$ cat src/rtl/pc_seq_pkg.sv
// Shared definitions for the program-counter sequencer: command codes,
// default sizes and the command priority encoder.
package pc_seq_pkg;

    localparam int PC_ADDR_W_DEF      = 8;
    localparam int PC_STACK_DEPTH_DEF = 4;

    typedef logic [2:0] cmd_t;

    localparam cmd_t CMD_NONE = 3'd0;
    localparam cmd_t CMD_INC  = 3'd1;
    localparam cmd_t CMD_BREL = 3'd2;
    localparam cmd_t CMD_JMP  = 3'd3;
    localparam cmd_t CMD_CALL = 3'd4;
    localparam cmd_t CMD_RET  = 3'd5;

    // Only the highest-priority strobe survives: ret > call > jmp > brel > inc.
    function automatic cmd_t pc_cmd_enc(input logic ena, input logic ret,
                                        input logic call, input logic jmp,
                                        input logic brel);
        if (!ena)      return CMD_NONE;
        else if (ret)  return CMD_RET;
        else if (call) return CMD_CALL;
        else if (jmp)  return CMD_JMP;
        else if (brel) return CMD_BREL;
        else           return CMD_INC;
    endfunction

endpackage

$ cat src/rtl/pc_seq_stack.sv
// Return-address LIFO with depth/full/empty; PC_SEQ_CIRC_STACK_EN makes a push
// when full overwrite the oldest entry instead of being refused.
module pc_seq_stack
    import pc_seq_pkg::*;
#(
    parameter int ADDR_W      = PC_ADDR_W_DEF,
    parameter int STACK_DEPTH = PC_STACK_DEPTH_DEF,
    parameter int DEPTH_W     = $clog2(STACK_DEPTH + 1)
) (
    input  logic              clk,
    input  logic              rst,
    input  logic              push,
    input  logic              pop,
    input  logic [ADDR_W-1:0] push_dat,
    output logic [ADDR_W-1:0] top_dat,
    output logic [DEPTH_W-1:0] depth,
    output logic              full,
    output logic              empty,
    output logic              can_push
);

    localparam int PTR_W = (STACK_DEPTH > 1) ? $clog2(STACK_DEPTH) : 1;
    localparam logic [PTR_W-1:0]   PTR_LAST  = PTR_W'(STACK_DEPTH - 1);
    localparam logic [DEPTH_W-1:0] DEPTH_MAX = DEPTH_W'(STACK_DEPTH);

    logic [ADDR_W-1:0] mem [STACK_DEPTH];
    logic [PTR_W-1:0]  wr_ptr;
    logic [PTR_W-1:0]  wr_inc;
    logic [PTR_W-1:0]  rd_ptr;

    // The pointer walks a ring so that circular mode simply keeps writing
    // past the oldest entry; in bounded mode the ring never wraps over data.
    assign wr_inc  = (wr_ptr == PTR_LAST) ? '0 : wr_ptr + 1'b1;
    assign rd_ptr  = (wr_ptr == '0) ? PTR_LAST : wr_ptr - 1'b1;
    assign top_dat = mem[rd_ptr];
    assign full    = (depth == DEPTH_MAX);
    assign empty   = (depth == '0);

`ifdef PC_SEQ_CIRC_STACK_EN
    assign can_push = 1'b1;
`else
    assign can_push = !full;
`endif

    always_ff @(posedge clk) begin
        if (!rst) begin
            wr_ptr <= '0;
            depth  <= '0;
        end else if (push && can_push) begin
            wr_ptr <= wr_inc;
            if (!full) depth <= depth + 1'b1;
        end else if (pop && !empty) begin
            wr_ptr <= rd_ptr;
            depth  <= depth - 1'b1;
        end
    end

    always_ff @(posedge clk) begin
        if (rst && push && can_push) mem[wr_ptr] <= push_dat;
    end

endmodule

$ cat src/rtl/pc_seq.sv
// Program counter with relative branch, call/return stack and sticky stack error.
// Optional circular return stack via PC_SEQ_CIRC_STACK_EN.
module pc_seq
    import pc_seq_pkg::*;
#(
    parameter int                ADDR_W      = PC_ADDR_W_DEF,
    parameter int                STACK_DEPTH = PC_STACK_DEPTH_DEF,
    parameter logic [ADDR_W-1:0] RESET_ADDR  = '0
) (
    input  logic                             clk,
    input  logic                             rst,
    input  logic                             ena,
    input  logic                             jmp,
    input  logic                             brel,
    input  logic                             call,
    input  logic                             ret,
    input  logic [ADDR_W-1:0]                jump_addr,
    input  logic [ADDR_W-1:0]                rel_off,
    output logic [ADDR_W-1:0]                imem_addr,
    output logic [$clog2(STACK_DEPTH+1)-1:0] depth,
    output logic                             stack_full,
    output logic                             stack_empty,
    output logic                             stack_err
);

    cmd_t              cmd;
    logic [ADDR_W-1:0] nxt;
    logic [ADDR_W-1:0] pc_d;
    logic [ADDR_W-1:0] top_dat;
    logic              push;
    logic              pop;
    logic              err_set;
    logic              can_push;

    assign cmd = pc_cmd_enc(ena, ret, call, jmp, brel);
    assign nxt = imem_addr + 1'b1;

    pc_seq_stack #(
        .ADDR_W      (ADDR_W),
        .STACK_DEPTH (STACK_DEPTH)
    ) u_stack (
        .clk      (clk),
        .rst      (rst),
        .push     (push),
        .pop      (pop),
        .push_dat (nxt),
        .top_dat  (top_dat),
        .depth    (depth),
        .full     (stack_full),
        .empty    (stack_empty),
        .can_push (can_push)
    );

    always_comb begin
        pc_d    = imem_addr;
        push    = 1'b0;
        pop     = 1'b0;
        err_set = 1'b0;
        case (cmd)
            CMD_INC:  pc_d = nxt;
            CMD_BREL: pc_d = nxt + rel_off;
            CMD_JMP:  pc_d = jump_addr;
            CMD_CALL: begin
                // A refused call degrades to a plain increment.
                if (can_push) begin
                    push = 1'b1;
                    pc_d = jump_addr;
                end else begin
                    pc_d    = nxt;
                    err_set = 1'b1;
                end
            end
            CMD_RET: begin
                if (!stack_empty) begin
                    pop  = 1'b1;
                    pc_d = top_dat;
                end else begin
                    pc_d    = nxt;
                    err_set = 1'b1;
                end
            end
            default: pc_d = imem_addr;
        endcase
    end

    always_ff @(posedge clk) begin
        if (!rst) begin
            imem_addr <= RESET_ADDR;
            stack_err <= 1'b0;
        end else begin
            imem_addr <= pc_d;
            if (err_set) stack_err <= 1'b1;
        end
    end

endmodule
$ cat config.mk
export PLATFORM = ihp-sg13g2
export DESIGN_NAME = pc_seq
export DESIGN_NICKNAME = d
export VERILOG_FILES = /design/src/rtl/pc_seq_pkg.sv /design/src/rtl/pc_seq_stack.sv /design/src/rtl/pc_seq.sv
export SDC_FILE = /design/constraint.sdc
export NUM_CORES = 1
export LEC_CHECK = 0
export BUFFER_PORTS_ARGS = -buffer_cell sg13g2_buf_2
export CAP_MARGIN = 20
export CORE_AREA = 20 20 157 160
export CTS_CLUSTER_DIAMETER = 80
export DETAILED_ROUTE_END_ITERATION = 8
export DIE_AREA = 0 0 177 180
export SETUP_SLACK_MARGIN = 0.15
export SLEW_MARGIN = 0
export SYNTH_ARGS = -nofsm -noshare
export SYNTH_HDL_FRONTEND = slang
export SYNTH_SLANG_ARGS = --single-unit
export TNS_END_PERCENT = 30
$ cat constraint.sdc
create_clock -name clk -period 1.3 [get_ports clk]
set_input_delay 0.13 -clock clk [delete_from_list [all_inputs] [get_ports clk]]
set_output_delay 0.13 -clock clk [all_outputs]
set_load 0.05 [all_outputs]
# Word level (Yosys, flattened, before mapping)
# Memories as Yosys holds them, arrays and structs flattened.
# Index checks and enable logic that the tools add are counted.
# W data, S select, Z words.
[word_totals]
in_bits = 23
mem_bits_ro = 0
memories = 1
mem_bits_rw = 32
out_inout_bits = 14
regBits = 14
latch_bits = 0
[classes]
div = 0
mul = 0
eq_ne = 8
n_bitwise = 0
n_shift = 0
order_cmp = 0
n_mux = 24
n_addsub = 6
reduce_logical = 11
[memory_table]
columns = ["memory", "words", "width", "read_ports", "rd_clocked_by_memory_dff", "wr", "line", "text"]
rows = [
  ["u_stack.mem", 4, 8, 1, 0, 1, "pc_seq_stack.sv:26", "logic [ADDR_W-1:0] mem [STACK_DEPTH];"],
]
[op_table]
columns = ["cell", "n"]
rows = [
  ["$pmux W8 S5", 1],
  ["$mux W3", 6],
  ["$mux W8", 2],
  ["$mux W2", 6],
  ["$eq A3 B3 Y1 const B", 3],
  ["$add A8 B1 Y8 const B", 1],
  ["$add A8 B8 Y8", 1],
  ["$mux W1", 8],
  ["$eq A3 B2 Y1 const B", 2],
  ["$reduce_bool A5 Y1", 1],
  ["$logic_and A1 B1 Y1", 4],
  ["$add A3 B1 Y3 const B", 1],
  ["$eq A3 B1 Y1 const B", 1],
  ["$logic_not A3 Y1", 1],
  ["$sub A3 B1 Y3 const B", 1],
  ["$add A2 B1 Y2 const B", 1],
  ["$eq A2 B2 Y1 const B", 1],
  ["$logic_not A1 Y1", 2],
  ["$logic_not A2 Y1", 1],
  ["$ne A2 B2 Y1 const B", 1],
  ["$pmux W1 S2", 1],
  ["$reduce_and A2 Y1", 1],
  ["$reduce_bool A2 Y1", 1],
  ["$sub A2 B1 Y2 const B", 1],
]

# Depth between registers and ports, before layout
# Gate-level depths: netlist of the first run.
[logic_depth]
word_depth = 11
depth_mapped = 9
ltp_nobuf = 6

# Hierarchy
# From an unflattened synthesis of the first run, not the netlist that was laid out.
[unflattened]
cells_unflattened = 312
area_unflattened_um2 = 5582.8
[by_module_without_submodules]
columns = ["module", "instances", "area_per_inst_um2", "seq_area_each_um2", "cells_per_inst"]
rows = [
  ["pc_seq_stack", 1, 3309.5, 1812.6, 128],
  ["pc_seq", 1, 2273.3, 440.9, 184],
]

# Worst setup path before layout of the first run
# No wires, ideal clock.
[synth_path]
path_kind = "register -> register"
start = "reg u_stack.depth[2]"
end = "reg imem_addr[1]"
arrival_time_ps = 1641
path_stages_with_launch = 7
setup_ps = 123
synth_period_minus_slack_ps = 1764
n_path_buf = 0
setup_slack_ps = -464
path_cell_list = "dfrbpq_1 > nor3_1 > nor2_2 > a221oi_1 > o21ai_1 > o21ai_1 > a21oi_1"
[synth_via]
elab_chain_len = 3
[synth_rtl]
columns = ["item", "line", "text"]
rows = [
  ["from (decl)", "pc_seq_stack.sv:16", "output logic [DEPTH_W-1:0] depth,"],
  ["from (signal assigned)", "pc_seq_stack.sv:51", "if (!full) depth <= depth + 1'b1;"],
  ["from (signal assigned)", "pc_seq_stack.sv:54", "depth <= depth - 1'b1;"],
  ["$logic_not A3 Y1", "pc_seq_stack.sv:37", "assign empty = (depth == '0);"],
  ["via stack_empty", "pc_seq.sv:22", "output logic stack_empty,"],
  ["$mux W8", "pc_seq.sv:74", "if (!stack_empty) begin"],
  ["$pmux W8 S5", "pc_seq.sv:59", "case (cmd)"],
  ["to (signal assigned)", "pc_seq.sv:91", "imem_addr <= pc_d;"],
  ["to (decl)", "pc_seq.sv:19", "output logic [ADDR_W-1:0] imem_addr,"],
]
# The timed path passes the listed nets, and every way through them passes these cells.
# A chain may end at the register's enable or synchronous reset.

# Worst setup path after layout of the first run
[layout_path]
start = "reg imem_addr[1]"
end = "reg imem_addr[7]"
[layout_via]
elab_chain_len = 3
[layout_rtl]
columns = ["item", "line", "text"]
rows = [
  ["$add A8 B1 Y8 (*)", "pc_seq.sv:36", "assign nxt = imem_addr + 1'b1;"],
  ["$add A8 B8 Y8, or another cell as far along", "pc_seq.sv:61", "CMD_BREL: pc_d = nxt + rel_off;"],
  ["$pmux W8 S5 (*)", "pc_seq.sv:59", ""],
]
# Every way passes the cells marked *; elsewhere a longest branch is shown, timed or not.

==> results of run 1 <==
## worst max-delay path by stage
stage / endpoint / slack, ns / cells past startpoint
2_1_floorplan: imem_addr[7] / -0.01 / 6
3_3_place_gp: u_stack.mem[1][6] / 0.07 / 5
3_5_place_dp: imem_addr[1] / 0.04 / 5
4_1_cts: imem_addr[5] / 0.13 / 6
5_1_grt: imem_addr[7] / -0.05 / 8
6_report: imem_addr[7] / 0.05 / 8
## critical path, stage by stage (launching register included)
cell and delay, ns:
dfrbpq_2 0.23, buf_8 0.09, buf_1 0.09, nand4_1 0.17
xnor2_1 0.16, o21ai_1 0.13, a21oi_2 0.06, nor3_1 0.12
nand3b_1 0.09
## through the flow
stage | hold WS (ns) | power (mW)
after floorplan | 0.261 | 2.59
after global placement | 0.271 | 2.73
after detailed placement | 0.277 | 2.74
after CTS | 0.150 | 3.40
after global routing | 0.160 | 3.58
final | 0.176 | 3.43
## flip-flops by register name, indices dropped and copies added, names as in the netlist
register / flops
u_stack.depth: 3
u_stack.wr_ptr: 2
imem_addr: 8
stack_err: 1
u_stack.mem: 32
## final cells by class
| class | instances | area (sq um) |
|---|---|---|
| clock buffers | 14 | 167 |
| fillers | 1230 | 11700 |
| tie cells | 46 | 334 |
| repair buffers | 126 | 1150 |
| clock inverters | 2 | 10.9 |
| inverters | 18 | 98.0 |
| multi-input cells | 262 | 2930 |
| flip-flops and latches | 46 | 2270 |
## power breakdown
part / internal (mW) / switching, mW
sequential: 2.12 / 0.0765
combinational: 0.263 / 0.339
clock: 0.303 / 0.332
total: 2.69 / 0.748
## cells by family (layout without fill, tap and decap cells)
| logic type | after synthesis | in the layout | synth area share (%) |
|---|---|---|---|
| AO/OA/AOI/OAI | 107 | 107 | 19.2 |
| buffers and inverters | 42 | 160 | 7.96 |
| multiplexers | 12 | 12 | 6.84 |
| flip-flops | 46 | 46 | 40.8 |
| other | 1 | 46 | 0.132 |
| XOR/XNOR | 18 | 18 | 4.74 |
| AND/OR/NAND/NOR | 125 | 125 | 20.3 |
## what timing repair did
item                       CTS  global route
pin swaps                   18            28
resized for setup           13            36
setup endpoints to repair   35            38
hold buffers                 0             0
setup buffers               20            24
## synthesized netlist by cell type
cell	n	share of area, %
and2_1	9	1.5
nor3_2	2	0.59
o21ai_1	60	9.9
nor2_1	24	3.2
mux4_1	8	5.5
xor2_1	3	0.79
a221oi_1	11	2.9
buf_2	10	1.6
xnor2_1	15	3.9
a21oi_1	25	4.1
buf_4	4	1.1
nand4_1	7	1.4
dfrbpq_1	46	41
nand2_1	34	4.5
buf_8	5	2.1
a22oi_1	6	1.2
buf_1	4	0.53
and4_1	2	0.53
tiehi	1	0.13
nor2b_1	3	0.49
nand3b_1	2	0.46
and3_1	5	1.2
or3_1	1	0.23
nand2b_1	6	0.99
nor3_1	8	1.3
or2_1	3	0.49
nor4_1	2	0.39
a21o_1	4	0.92
inv_1	18	1.8
buf_16	1	0.82
mux2_1	4	1.3
a21oi_2	1	0.26
or4_1	2	0.53
nor2_2	4	0.79
nand3_1	11	1.8
## metal layers
layer	up-vias	track usage (%)
Metal1	1565	-
Metal2	1369	13.4
Metal3	87	7.40
Metal4	0	0
Metal5	-	0
==> impl_metrics.csv, run 1 <==
group,metric,value,unit
cells_and_area,final_common_cell,"buf_1",
detailed_routing,drt-initial-drc-count,169,
timing,drv_fanout,0,
clock_network,cts_sinks,46,
cells_and_area,nets,532,
detailed_routing,ant_nets,0,
detailed_routing,wl_metal3,4940,microns
synthesis,syn_area,5520,sq um
detailed_routing,avgRoutedWirePerCell,24.0,microns
timing,finalHoldViolations,0,
timing,timing.fmax,0.801,GHz
power_and_ir_drop,leakagePower,754,nW
clock_network,cts_made_buffers,9,
synthesis,synthDistinctLibCells,35,
detailed_routing,wl_metal4,409,microns
detailed_routing,num_vias,3021,
die,core,18600,sq um
die,nWellTaps,0,
die,rows,36,
cells_and_area,instances_no_fill,514,
placement,port_buffers,36,
critical_path,timing.rr.end,"imem_addr[7]",
hold_path,hold_path_end,"imem_addr[0]",
detailed_routing,dr.pass1.iters,4,
die,start_util,29.6,%
die,io_pins,37,
critical_path,reg2reg_depth,8,
synthesis,ys_seq_elements,46,
placement,placed_cell_area,6230,sq um
critical_path,path_class,"reg2reg",
cells_and_area,diodes,0,
cells_and_area,syn_to_final_growth,26.1,%
timing,rsz0062_at_grt,"true",
timing,tightest_slew,0.231,ns
timing,maxSlewViolCount,0,
clock_network,clk_pin_slew,0.05,ns
placement,hpwlAfterDp,9100,microns
placement,placed_cells,454,
hold_path,hold_path.class,"in2reg",
placement,post-place-ws,0.0378,ns
detailed_routing,wl,12300,microns
clock_network,cts_tree,"done",
timing,maxSlewHeadroom,90.8,%
die,die-width,177,microns
timing,fin_worst_skew,0.0106,ns
timing,layout_setup_ws,0.0510,ns
grt,grt.total_usage,5.04,%
synthesis,yosysSeqAreaShare,40.8,%
cells_and_area,final_layout_size_suffix_gt1_share,22.0,%
detailed_routing,highest_layer,"Metal4",
grt,grt_antenna_before_repair,0,
timing,finalCriticalPeriod,1.25,ns
cells_and_area,final_area,6960,sq um
grt,grt_pass1_wl,18700,microns
power_and_ir_drop,ir_drop,6.21,mV
clock_network,clk_path_buf_depth,2,
placement,gp_congestion,0.454,
critical_path,critPathMaxFanout,7,
power_and_ir_drop,power_density,493,nW/um^2
outcome,status,"finished clean",
clock_network,clock_latency,0.23,ns
critical_path,cp-startpoint,"imem_addr[1]",
timing,finalSetupViolations,0,
die,die-area,31900,sq um
clock_network,cts_max_level,3,
critical_path,start_kind,"flop",
critical_path,cp.required,1.41,ns
critical_path,worstPathArrival,1.36,ns
synthesis,syn_inst,351,
detailed_routing,drc_errors,0,
grt,overflow,0,
hold_path,holdPathStages,3,
cells_and_area,fin_util,37.4,%
clock_network,cts_root_buf,"buf_4",
synthesis,avgSynthCellArea,15.7,sq um
hold_path,hp-start,"jump_addr[0]",
job,max_cap_violations,0,
detailed_routing,wirelength_metal2,6970,microns
critical_path,worstSetupEndpointType,"flop",
detailed_routing,drt-vias-per-instance,5.88,
die,fp.dieH,180,microns
cells_and_area,mostFrequentLayoutCells,"66 x buf_1, 60 x o21ai_1, 57 x buf_2",
synthesis,yosysWarningCount,1,
critical_path,r2r_setup_slack,0.05,ns
critical_path,r2r_start,"imem_addr[1]",
grt,grt_start_max_net_pins,9,
grt,first_global_vias,2993,
timing,setup_tns,0,ns
timing,fin_crit_sh,96.1,%
No activity file was read; power rests on OpenSTA's default activity.
==> run 2: changes to the inputs <==
--- a/config.mk
+++ b/config.mk
@@ -7,10 +7,10 @@
 export LEC_CHECK = 0
 export BUFFER_PORTS_ARGS = -buffer_cell sg13g2_buf_2
 export CAP_MARGIN = 20
-export CORE_AREA = 20 20 157 160
+export CORE_AREA = 18 18 155 158
 export CTS_CLUSTER_DIAMETER = 80
 export DETAILED_ROUTE_END_ITERATION = 8
-export DIE_AREA = 0 0 177 180
+export DIE_AREA = 0 0 173 176
 export SETUP_SLACK_MARGIN = 0.15
 export SLEW_MARGIN = 0
 export SYNTH_ARGS = -nofsm -noshare
==> constraint.sdc (replaced) <==
create_clock -name clk -period 1.3 [get_ports clk]
set_input_delay 0.065 -clock clk [delete_from_list [all_inputs] [get_ports clk]]
set_output_delay 0.065 -clock clk [all_outputs]
set_load 0.05 [all_outputs]
==> run 2 against run 1 <==
Critical endpoint unchanged; final cell count shrank 1.2%; sequential share of layout area grew 0.35 points; final area shrank 1.1%; non-clock buffer count shrank 6; setup slack gained 0.039 ns; clock power shrank 1%; clock skew shrank 0.0038 ns; utilization shrank 0.27 points; fmax grew 3.2%; first-iteration DRC count grew 14%; die area shrank 4.4%; critical path type unchanged.
==> impl_metrics.csv, run 2 (same netlist as run 1, synthesis figures left out) <==
group,metric,value,unit
detailed_routing,num_vias,2949,
power_and_ir_drop,power.total,3.43,mW
detailed_routing,wl,11900,microns
cells_and_area,largestRegisters,"u_stack.mem: 32 flops, imem_addr: 8 flops, u_stack.depth: 3 flops",
timing,finalHoldViolations,0,
detailed_routing,dr.pass1.iters,4,
die,core,18600,sq um
die,start_util,29.7,%
grt,grt_pass1_wl,19100,microns
placement,post-place-ws,-0.0254,ns
clock_network,cts_hold_buf,0,
cells_and_area,final_area,6890,sq um
cells_and_area,instances_no_fill,508,
outcome,status,"finished clean",
die,nWellTaps,0,
critical_path,path_class,"reg2reg",
clock_network,clk_pin_slew,0.05,ns
detailed_routing,avgRoutedWirePerCell,23.3,microns
detailed_routing,drt-vias-per-instance,5.81,
hold_path,hold_path.class,"in2reg",
cells_and_area,diodes,0,
timing,maxSlewHeadroom,90.9,%
placement,placed_cell_area,6290,sq um
critical_path,slowest_delay,0.22,ns
critical_path,cpLargestDelayFamily,"simple AND/OR/NAND/NOR gates",
power_and_ir_drop,ir_drop,4.73,mV
detailed_routing,drt-initial-drc-count,192,
timing,setup_tns,0,ns
job,max_cap_violations,0,
critical_path,cp_cell_sequence,"nand3_1, buf_2, buf_1, a21o_1, a221oi_1, nor4_1, o21ai_1, nand3b_1",
critical_path,worst-path-buf-inv,2,
cells_and_area,regMostFlops,"u_stack.mem",
grt,grtUsagemetal4,0.345,%
die,rows,36,
cells_and_area,nFillCells,1230,
grt,use_metal2,14.2,%
timing,finalCriticalPeriod,1.21,ns
timing,finalSetupViolations,0,
placement,placed_cells,457,
timing,holdWs,0.0852,ns
die,die-area,30400,sq um
grt,grt.total_usage,5.34,%
placement,port_buffers,36,
critical_path,cp.required,1.41,ns
cells_and_area,nets,526,
timing,layout_setup_ws,0.0903,ns
grt,overflow,0,
cells_and_area,mostFrequentLayoutCells,"60 x o21ai_1, 58 x buf_1, 57 x buf_2",
die,fp.dieH,176,microns
clock_network,cts_sinks,46,
detailed_routing,ant_nets,0,
timing,timing.fmax,0.827,GHz
timing,fin_crit_sh,93.1,%
critical_path,worstSetupEndpointType,"flop",
critical_path,critPathMaxFanout,6,
placement,gp_congestion,0.486,
timing,tightest_slew,0.229,ns
cells_and_area,fin_util,37.1,%
critical_path,start_kind,"flop",
detailed_routing,drc_errors,0,
timing,drv_fanout,0,
power_and_ir_drop,leakagePower,755,nW
grt,grt_use_metal3,7.73,%
clock_network,cts_tree,"done",
timing,maxSlewViolCount,0,
die,io_pins,37,
cells_and_area,final_layout_size_suffix_gt1_share,20.9,%
placement,hpwlAfterDp,9260,microns
clock_network,cts_made_buffers,9,
cells_and_area,syn_to_final_growth,24.8,%
clock_network,clock_latency,0.23,ns
timing,rsz0062_at_grt,"true",
grt,busiest_layer,"Metal2",
cells_and_area,final_common_cell,"o21ai_1",
critical_path,slowest_stage,"dfrbpq_2",
timing,fin_worst_skew,0.00681,ns
grt,grt_start_max_net_pins,9,
cells_and_area,largest_register_ffs,32,
die,die-width,173,microns
grt,grt_antenna_before_repair,0,
clock_network,cts_max_level,3,
critical_path,worstPathArrival,1.32,ns
power_and_ir_drop,power_density,498,nW/um^2
grt,first_global_vias,2995,
clock_network,clk_path_buf_depth,2,
clock_network,cts_root_buf,"buf_4",
-- run 2: cell count changes in the layout (fill, tap and decap cells not counted), moves of 2 or more --
cell and delta:
a21oi_2 -3, buf_1 -8, nor4_1 +2, a21oi_1 +3
nor4_2 -2
-- run 2: worst paths after layout --
path                                         from           endpoint  slack [ns]  depth (start not counted)
worst max register to register       imem_addr[2]       imem_addr[7]        0.09                          8
worst max-delay path                 imem_addr[2]       imem_addr[7]        0.09                          8
worst min-delay path                          rst       imem_addr[6]        0.09                          3
worst min register to register  u_stack.mem[3][6]  u_stack.mem[3][6]        0.29                          2
-- run 2: final cells by class --
cell class,count,area (sq um),share of cell area [%]
repair buffers,120,1130,16.4
clock buffers,14,167,2.42
inverters,18,98.0,1.42
multi-input cells,262,2880,41.8
tie cells,46,334,4.85
flip-flops and latches,46,2270,33.0
clock inverters,2,10.9,0.158
-- run 2: report_power, final --
group | switching (mW) | internal, mW | total (mW)
Sequential | 0.0732 | 2.12 | 2.19
Clock | 0.324 | 0.303 | 0.627
Combinational | 0.340 | 0.267 | 0.607
-- run 2: worst reg2reg max path, stage by stage (launching register included) --
cell and delay, ns:
dfrbpq_2 0.22, nand3_1 0.16, buf_2 0.13, buf_1 0.07
a21o_1 0.10, a221oi_1 0.16, nor4_1 0.09, o21ai_1 0.05
nand3b_1 0.10
-- run 2: routing by layer --
metal   routed length (microns)  vias up
Metal1                        -     1553
Metal2                     6630     1324
Metal5                        0        -
Metal3                     4700       72
Metal4                      519        0
-- run 2: timing repair --
| item | in CTS | in global routing |
|---|---|---|
| setup endpoints to repair | 24 | 32 |
| pin swaps | 17 | 26 |
| setup buffers | 28 | 7 |
| gates resized for setup | 11 | 25 |
